<file path="src/rtl/fifo_wr_arbiter_if.sv">
// Requester/FIFO-side bundle for fifo_wr_arbiter: request words in, grant and FIFO write out.
interface fifo_wr_arbiter_if #(
  parameter int WIDTH   = 16,
  parameter int NUM_REQ = 4
);
  logic [NUM_REQ-1:0]       req;
  logic [NUM_REQ*WIDTH-1:0] req_data;
  logic                     full;
  logic [NUM_REQ-1:0]       gnt;
  logic                     fifo_wr_en;
  logic [WIDTH-1:0]         fifo_data;
  logic                     busy;

  modport master (
    output req, req_data, full,
    input  gnt, fifo_wr_en, fifo_data, busy
  );

  modport slave (
    input  req, req_data, full,
    output gnt, fifo_wr_en, fifo_data, busy
  );
endinterface

</file>
<file path="src/rtl/fifo_wr_arbiter.sv">
// Round-robin burst arbiter funnelling NUM_REQ requesters into one FIFO write port.
// state | meaning
// IDLE  | no owner; arbitrate among req starting at rr_ptr
// GRANT | owner holds the port for up to BURST_MAX beats
module fifo_wr_arbiter #(
  parameter int WIDTH     = 16,
  parameter int NUM_REQ   = 4,
  parameter int BURST_MAX = 4
) (
  input  logic               clk,
  input  logic               rst,
  fifo_wr_arbiter_if.slave   bus
);
  localparam int PW = $clog2(NUM_REQ);
  localparam int CW = $clog2(BURST_MAX) + 1;

  typedef enum logic {IDLE = 1'b0, GRANT = 1'b1} state_t;

  state_t             state_q, state_d;
  logic [NUM_REQ-1:0] gnt_q, gnt_d;
  logic [PW-1:0]      owner_q, owner_d;
  logic [PW-1:0]      rr_ptr_q, rr_ptr_d;
  logic [CW-1:0]      beat_cnt_q, beat_cnt_d;
  logic [PW-1:0]      pick;
  logic [PW-1:0]      owner_nxt;
  logic               wr_en;

  // Lowest offset from rr_ptr wins, so scan offsets from high to low.
  always_comb begin : rr_search
    int idx;
    pick = rr_ptr_q;
    idx  = 0;
    for (int k = NUM_REQ - 1; k >= 0; k--) begin
      idx = int'(rr_ptr_q) + k;
      if (idx >= NUM_REQ) idx = idx - NUM_REQ;
      if (bus.req[PW'(idx)]) pick = PW'(idx);
    end
  end

  assign owner_nxt = (owner_q == PW'(NUM_REQ - 1)) ? '0 : owner_q + 1'b1;

  // Reset cycle must not write even though the old owner is still registered.
  assign wr_en = (state_q == GRANT) && bus.req[owner_q] && !bus.full && !rst;

  always_comb begin
    bus.fifo_data = '0;
    if (gnt_q != '0) bus.fifo_data = bus.req_data[int'(owner_q)*WIDTH +: WIDTH];
  end

  assign bus.fifo_wr_en = wr_en;
  assign bus.gnt        = gnt_q;
  assign bus.busy       = (state_q == GRANT);

  always_comb begin
    state_d    = state_q;
    gnt_d      = gnt_q;
    owner_d    = owner_q;
    rr_ptr_d   = rr_ptr_q;
    beat_cnt_d = beat_cnt_q;
    case (state_q)
      IDLE: begin
        if (|bus.req) begin
          state_d     = GRANT;
          owner_d     = pick;
          gnt_d       = '0;
          gnt_d[pick] = 1'b1;
          beat_cnt_d  = '0;
        end
      end
      GRANT: begin
        if (wr_en) beat_cnt_d = beat_cnt_q + 1'b1;
        // Full with req held just stalls; only burst end or req drop releases.
        if ((wr_en && beat_cnt_q == CW'(BURST_MAX - 1)) || !bus.req[owner_q]) begin
          state_d  = IDLE;
          gnt_d    = '0;
          rr_ptr_d = owner_nxt;
        end
      end
      default: state_d = IDLE;
    endcase
  end

  always_ff @(posedge clk) begin
    if (rst) begin
      state_q    <= IDLE;
      gnt_q      <= '0;
      owner_q    <= '0;
      rr_ptr_q   <= '0;
      beat_cnt_q <= '0;
    end else begin
      state_q    <= state_d;
      gnt_q      <= gnt_d;
      owner_q    <= owner_d;
      rr_ptr_q   <= rr_ptr_d;
      beat_cnt_q <= beat_cnt_d;
    end
  end
endmodule

</file>
<file path="src/flat_wrapper.sv">
// flat-port wrapper written by rule: the top's interface ports become plain ports
module fifo_wr_arbiter_flat 
#(
  parameter int WIDTH     = 16,
  parameter int NUM_REQ   = 4,
  parameter int BURST_MAX = 4
)
  (clk, rst, bus_req, bus_req_data, bus_full, bus_gnt, bus_fifo_wr_en, bus_fifo_data, bus_busy);
  fifo_wr_arbiter_if #(.WIDTH(WIDTH), .NUM_REQ(NUM_REQ)) bus_i ();
  input  logic clk;
  input  logic rst;
  input wire logic [$bits(bus_i.req)-1:0] bus_req;
  input wire logic [$bits(bus_i.req_data)-1:0] bus_req_data;
  input wire logic [$bits(bus_i.full)-1:0] bus_full;
  output wire logic [$bits(bus_i.gnt)-1:0] bus_gnt;
  output wire logic [$bits(bus_i.fifo_wr_en)-1:0] bus_fifo_wr_en;
  output wire logic [$bits(bus_i.fifo_data)-1:0] bus_fifo_data;
  output wire logic [$bits(bus_i.busy)-1:0] bus_busy;
  assign bus_i.req = bus_req;
  assign bus_i.req_data = bus_req_data;
  assign bus_i.full = bus_full;
  assign bus_gnt = bus_i.gnt;
  assign bus_fifo_wr_en = bus_i.fifo_wr_en;
  assign bus_fifo_data = bus_i.fifo_data;
  assign bus_busy = bus_i.busy;
  fifo_wr_arbiter #(.WIDTH(WIDTH), .NUM_REQ(NUM_REQ), .BURST_MAX(BURST_MAX)) u_core (.clk(clk), .rst(rst), .bus(bus_i));
endmodule
</file>
<file path="config.mk">
export PLATFORM = asap7
export DESIGN_NAME = fifo_wr_arbiter_flat
export DESIGN_NICKNAME = d
export VERILOG_FILES = /design/src/rtl/fifo_wr_arbiter_if.sv /design/src/rtl/fifo_wr_arbiter.sv /design/src/flat_wrapper.sv
export SDC_FILE = /design/constraint.sdc
export NUM_CORES = 1
export LEC_CHECK = 0
export ABC_AREA = 1
export BUFFER_PORTS_ARGS = -buffer_cell BUFx4_ASAP7_75t_R
export CORE_MARGIN = 0.75
export CORE_UTILIZATION = 35
export CORNER = TC
export CTS_BUF_LIST = BUFx2_ASAP7_75t_R
export CTS_CLUSTER_SIZE = 8
export DETAILED_ROUTE_END_ITERATION = 16
export HOLD_SLACK_MARGIN = 3.0
export SETUP_SLACK_MARGIN = 20.0
export SYNTH_ARGS = -nofsm -noshare
export SYNTH_HDL_FRONTEND = slang
export SYNTH_SLANG_ARGS = --single-unit
</file>
<file path="constraint.sdc">
# times in ps, capacitances in fF
create_clock -name clk -period 440 [get_ports clk]
set_input_delay 0 -clock clk [delete_from_list [all_inputs] [get_ports clk]]
set_output_delay 0 -clock clk [all_outputs]
set_load 2 [all_outputs]
</file>
==> metrics.md, run 1 <==
| Metric | Value |
|---|---|
| Die area | 95.8 sq um |
| Ports | 93 |
| Critical Path RT | 472 ps |
| Hold Buf Count CTS | 2 |
| Resized cells post-CTS | 0 |
| DP Cell Count | 356 |
| Via-to-Cell Ratio | 6.21 |
| Yosys warnings | 1 |
| Comb pwr share | 76.9% |
| Largest net degree at the start of global routing | 33 |
| Cell Int Power | 0.154 mW |
| Post-Route Utilization | 51.6% |
| Vias after detailed routing | 2,247 |
| Initial Utilization | 35.9% |
| Post-CTS Repair Setup Buffers | 0 |
| Syn avg cell area | 0.111 sq um |
| Syn_nets | 287 |
| Vias in the first global route | 2,139 |
| Headroom to the max-slew limit | 32.1% |
| NetSw | 0.144 mW |
| CTS max path bufs | 2 |
| Post-route setup slack | 108 ps |
| All-Layer GR Usage | 8.13% |
| Pre-antenna DRT Iters | 2 |
| Worst setup path class | reg -> reg |
| Total power | 0.298 mW |
| Setup TNS | 0 ps |
| Commonest non-fill, non-tap cell in the layout | BUFx4 |
| ANT cells | 0 |
| Area growth from synthesis to layout | 43.5% |
| Cell Area, Synth | 24.1 sq um |
| Gr ovfl total | 0 |
| Worst skew pair latency | 41 ps |
| Min cycle time layout | 332 ps |
| Final worst-path cycle share | 75.4% |
| PwrDens | 8620 nW/um^2 |
| Distinct cell type count after synthesis | 28 |
| Clock power share | 6.4% |
| Die Width | 9.79 um |
| Final hold viol count | 0 |
| DP Area | 34.1 sq um |
| Wire per inst | 1.73 um |
| Flop pwr share | 16.7% |
| First DRT Iteration DRCs | 59 |
| First-pass GRT wire length | 1030 um |
| Mapped Cells | 216 |
| # fillers | 390 |
| Port Buffers | 92 |
| DRT antenna net count | 0 |
| Placer Congestion | 0.543 |
| Worst Path Max Fanout | 11 |
| Post-route cell area | 34.5 sq um |
| Max-cap violations | 0 |
| Fmax | 3010 MHz |
| TritonCTS buffer count | 3 |
| Final Non-Filler Cells | 362 |
| Leak pwr | 31.5 nW |
| WL M4 | 48 um |
| Status | completed |
| Reg clk slew, reported paths | 25 ps |
| Row count | 30 |
| M3 wire length | 285 um |
| Worst hold slack | 5.75 ps |
| Setup violations, final | 0 |
| Actual slew at the worst max-slew pin | 217 ps |
| Clock Tree Root | BUFx2 |
| CTS tree | built |
| Synth Register Bits | 12 |
| Core footprint | 66.9 sq um |
| CP Data Arrival Time | 364 ps |
| Final nets | 374 |
| Share of cells above drive strength 1 | 51.3% |
| # clock sinks | 12 |
| Setup Skew | 2.76 ps |
| Register area share after synthesis | 14.5% |
| Max IR drop VDD | 1.83 mV |
| M2 WL | 253 um |
| DRC errors left | 0 |
| Crit path capture type | flop |
| DP Worst Slack | 107 ps |
| H-tree levels | 1 |
| Most frequent cells in the layout | BUFx4 (92), OAI21x1 (41), OA21x2 (34), AOI21x1 (29), NAND2x1 (28) |
| Detailed-route wire length | 627 um |
| Max-slew violations | 0 |
| Die Span Y | 9.79 um |
| Crit path launch type | flop |
| Unrepaired setup endpoints after global routing | false |
| Class of the worst hold path | in -> reg |
| DP HPWL | 503 um |
| Sw frac | 48.4% |
-- path summary, 6_finish.rpt --
check	from	to	slack, ps	cells after the start
worst min register to register	u_core.beat_cnt_q[1]	u_core.beat_cnt_q[1]	68	1
worst min-delay path	rst	u_core.beat_cnt_q[2]	6	4
worst max-delay path	u_core.rr_ptr_q[0]	u_core.bus.gnt[3]	108	10
worst max register to register	u_core.rr_ptr_q[0]	u_core.bus.gnt[3]	108	10
-- power by group through the flow --
stage	registers, mW	clock network (mW)	logic, mW
after floorplan	0.0447	0	0.181
after global placement	0.0512	0	0.231
after detailed placement	0.0511	0	0.230
after CTS	0.0497	0.0195	0.231
after global routing	0.0503	0.0212	0.241
final	0.0497	0.0192	0.229
-- registers in the layout, indices dropped and copies added (netlist names) --
| signal | cells |
|---|---|
| u_core.beat_cnt_q | 3 |
| u_core.bus.busy | 1 |
| u_core.bus.gnt | 4 |
| u_core.owner_q | 2 |
| u_core.rr_ptr_q | 2 |
-- synth_stat cells --
library cell   n  share of area, %
OAI21x1       41                20
OA21x2        34                14
AOI21x1       29                14
NAND2x1       28                10
INVx1         17               3.1
DFFHQNx1      12                15
BUFx2         10               3.0
NOR2x1        10               3.6
AND2x2         4               1.5
OA211x2        4               1.9
BUFx3          3               1.1
INVx2          3              0.73
XOR2x2         3               2.0
AO21x1         2              0.73
NOR2x2         2               1.2
OR3x1          2              0.73
AND3x1         1              0.36
AND4x1         1              0.42
AOI211x1       1              0.73
AOI221x1       1              0.85
BUFx12f        1               1.1
BUFx4f         1              0.48
NAND2x2        1              0.61
NOR3x1         1              0.67
OAI22x1        1              0.61
OR2x2          1              0.36
OR4x1          1              0.42
XNOR2x2        1              0.67
-- routing by layer --
metal	up-vias	GRT usage [%]	share of wire (%)
M4	50	1.84	7.7
M3	142	15.4	45
M6	0	0	0
M2	1142	18.9	40
M7	-	0	0
M5	0	3.33	6.5
M1	913	-	-
-- worst max-delay path, cell delays in order, from the launching register on --
cell      delay [ps]
DFFHQNx1          99
INVx1             50
NAND2x1           31
AOI21x1           18
NOR2x1            24
OAI21x1           16
AOI21x1           19
NAND2x1           16
AOI21x1           21
NAND2x1           13
AOI21x1           13
-- cell type report --
class	instances	area, sq um	area share [%]
Sequential cell	12	3.50	10.1
Clock buffer	3	0.219	0.633
Multi-Input combinational cell	169	18.3	52.9
Tap cell	60	1.75	5.07
Inverter	20	0.933	2.70
Timing Repair Buffer	97	9.80	28.4
Clock inverter	1	0.0583	0.169
-- logic make-up (layout without fill, tap and decap cells) --
kind of cell / Yosys count / count (layout) / share of synthesized area [%]
DFF: 12 / 12 / 14.5
and+or+nand+nor: 52 / 52 / 20.1
xor gates and xnor gates: 4 / 4 / 2.67
AOI/OAI and AO/OA: 113 / 113 / 53.2
buffers and inverters: 35 / 121 / 9.52
(Power assumes the default switching activity.)
==> inputs of run 2 (changes only) <==
- PLACE_DENSITY: not set -> 0.66
- clock period: 440 -> 300 ps (I/O delays scaled with it)
==> run 2 against run 1 <==
Effect of this change:
- cell count grew 3.6%
- highest routed layer unchanged
- setup slack worse by 82 ps
- sequential power grew 35%
- non-clock buffer count rose by 13
==> metrics.md, run 2 (synthesis results as in run 1) <==
| Metric | Value |
|---|---|
| Status | completed |
| # fillers | 393 (+0.77%) |
| Clock Tree Root | BUFx2 |
| Max-slew violations | 0 (unchanged) |
| Area occupied by registers | 3.51 sq um (+0.42%) |
| Setup TNS | 0 ps (unchanged) |
| Setup Skew | 2.82 ps (+0.0593 ps) |
| CP Data Arrival Time | 303 ps (-61 ps) |
| FF-to-FF End | u_core.bus.gnt[1] |
| PwrDens | 12,700 nW/um^2 (+47%) |
| Final worst-path cycle share | 91.2% (+16 points) |
| Wire per inst | 1.66 um (-4.2%) |
| Detailed-route wire length | 622 um (-0.80%) |
| Origin of the critical flop-to-flop path | u_core.rr_ptr_q[0] |
| Reg2reg path depth | 10 (unchanged) |
| Commonest non-fill, non-tap cell in the layout | BUFx4 |
| All-Layer GR Usage | 8.00% (-0.13 points) |
| Critical Path RT | 329 ps (-143 ps) |
| DRC errors left | 0 (unchanged) |
| Actual slew at the worst max-slew pin | 85.8 ps (-131 ps) |
| Crit path launch type | flop |
| Initial Utilization | 35.9% (unchanged) |
| Worst hold stages | 4 (unchanged) |
| Die Width | 9.79 um (unchanged) |
| Ports | 93 (unchanged) |
| Worst setup path class | reg -> reg |
| Core footprint | 66.9 sq um (unchanged) |
| Class of the worst hold path | in -> reg |
| Most frequent cells in the layout | BUFx4 (92), OAI21x1 (41), OA21x2 (34), AOI21x1 (29), NAND2x1 (27) |
| TritonCTS buffer count | 3 (unchanged) |
| Setup violations, final | 0 (unchanged) |
| Multi-input logic area | 18.3 sq um (+0.32%) |
| Via-to-Cell Ratio | 6.16 (-0.72%) |
| # clock sinks | 12 (unchanged) |
| Min cycle time layout | 274 ps (-58.3 ps) |
| Largest net degree at the start of global routing | 33 (unchanged) |
| CTS max path bufs | 2 (unchanged) |
| Vias in the first global route | 2,240 (+4.7%) |
| Post-route cell area | 35.8 sq um (+3.8%) |
| Worst skew pair latency | 42 ps (about the same) |
| WL M4 | 70 um (+46%) |
| Slowest-stage cell, CP | DFFHQNx1 |
| Unrepaired setup endpoints after global routing | true |
| Hold endpoint | u_core.owner_q[0] |
| M2 WL | 262 um (+3.6%) |
| First-pass GRT wire length | 1030 um (-0.29%) |
| First DRT Iteration DRCs | 23 (-61%) |
| CTS tree | built |
| Top sig layer | M5 |
| Headroom to the max-slew limit | 73.2% (+41 points) |
| ANT cells | 0 (unchanged) |
| Worst hold slack | 3.85 ps (-1.91 ps) |
| Final nets | 387 (+3.5%) |
| Critical-path cell list | BUFx3 -> XOR2x2 -> OAI21x1 -> NAND2x2 -> INVx2 -> AOI21x1 -> NAND2x1 -> AOI21x1 -> NAND2x1 -> AOI21x1 |
| Max-cap violations | 0 (unchanged) |
| Worst Path Max Fanout | 4 (-7) |
| CP bufs+invs | 2 (+1) |
| Reg clk slew, reported paths | 25 ps (about the same) |
| Leak pwr | 33.7 nW (+6.9%) |
| Fmax | 3660 MHz (+21%) |
| DRT antenna net count | 0 (unchanged) |
| H-tree levels | 1 (unchanged) |
| Number of flip-flops in the largest register | 4 (unchanged) |
| DP HPWL | 505 um (+0.44%) |
| Worst stage delay on the critical path | 58 ps (-41 ps) |
| CP dominant cell by count | AOI21x1 |
| Placer Congestion | 0.534 (-1.7%) |
| Area growth from synthesis to layout | 49.0% |
| Final hold viol count | 0 (unchanged) |
| DP Area | 34.9 sq um (+2.3%) |
| Row count | 30 (unchanged) |
| Die area | 95.8 sq um (unchanged) |
| Crit path capture type | flop |
| Largest delay share family, worst path | compound AO/OA/AOI/OAI gates |
| R2r setup slk | 26 ps (-82 ps) |
| M3 wire length | 272 um (-4.6%) |
| Pre-antenna DRT Iters | 3 (+1) |
| Share of cells above drive strength 1 | 54.3% (+3.0 points) |
| Gr ovfl total | 0 (unchanged) |
| Max IR drop VDD | 2.64 mV (+45%) |
| Die Span Y | 9.79 um (unchanged) |
| Vias after detailed routing | 2,311 (+2.8%) |
| Port Buffers | 92 (unchanged) |
| Worst hold start | rst |
-- run 2: cell types whose count changed in the layout (fill, tap and decap cells not counted), sizes merged --
cell and change:
BUF +13
-- run 2: how the worst max path moves through the flow --
stage	start	to	slack, ps	cells after the start
floorplan	u_core.rr_ptr_q[0]	u_core.bus.gnt[1]	28	10
global placement	u_core.rr_ptr_q[0]	u_core.bus.gnt[1]	21	11
detailed placement	u_core.rr_ptr_q[0]	u_core.bus.gnt[0]	18	11
CTS	u_core.owner_q[0]	bus_fifo_data[2]	20	5
global route	u_core.rr_ptr_q[0]	u_core.bus.gnt[1]	15	10
finish	u_core.rr_ptr_q[0]	u_core.bus.gnt[1]	26	10
-- run 2: area by class of cell --
class | instances | area share [%]
Multi-Input combinational cell | 169 | 51.1
Tap cell | 60 | 4.88
Inverter | 20 | 2.64
Sequential cell | 12 | 9.80
Clock buffer | 3 | 0.610
Timing Repair Buffer | 110 | 30.8
Clock inverter | 1 | 0.163
-- run 2: worst reg2reg max path, stage by stage, from the launching register on --
cell	delay, ps
DFFHQNx1	58
BUFx3	27
XOR2x2	44
OAI21x1	24
NAND2x2	19
INVx2	9
AOI21x1	18
NAND2x1	17
AOI21x1	19
NAND2x1	14
AOI21x1	13
-- run 2: metal layers --
layer  vias up  global-route usage (%)
M1         939                       -
M2        1200                    20.0
M3         142                    14.7
M4          30                    2.18
M5           0                    1.97
M6           0                       0
M7           -                       0
-- run 2: metrics by stage --
| stage | setup slack (ps) | utilization [%] | instances | power (mW) |
|---|---|---|---|---|
| detailed placement | 17.6 | 52.1 | 365 | 0.420 |
| global placement | 20.8 | 52.1 | 365 | 0.420 |
| global route | 15.5 | 53.6 | 375 | 0.475 |
| finish | 26.4 | 53.6 | 375 | 0.455 |
| floorplan | 28.3 | - | 216 | 0.332 |
| CTS | 20.4 | 52.9 | 372 | 0.450 |
-- run 2: power breakdown --
group	switching, mW	internal, mW	total (mW)	leakage (nW)
registers	0.00757	0.0595	0.0670	2.73
logic	0.191	0.168	0.359	30.7
clock network	0.0171	0.0111	0.0283	0.256
total	0.216	0.239	0.455	33.7
-- run 2: timing repair --
action | 4_1_cts | 5_1_grt
endpoints found under the setup margin | 18 | 19
hold buffers | 2 | 0
hold endpoints to repair | 7 | 0
pin swaps | 0 | 10
setup buffers | 1 | 3
gates resized for setup | 2 | 6
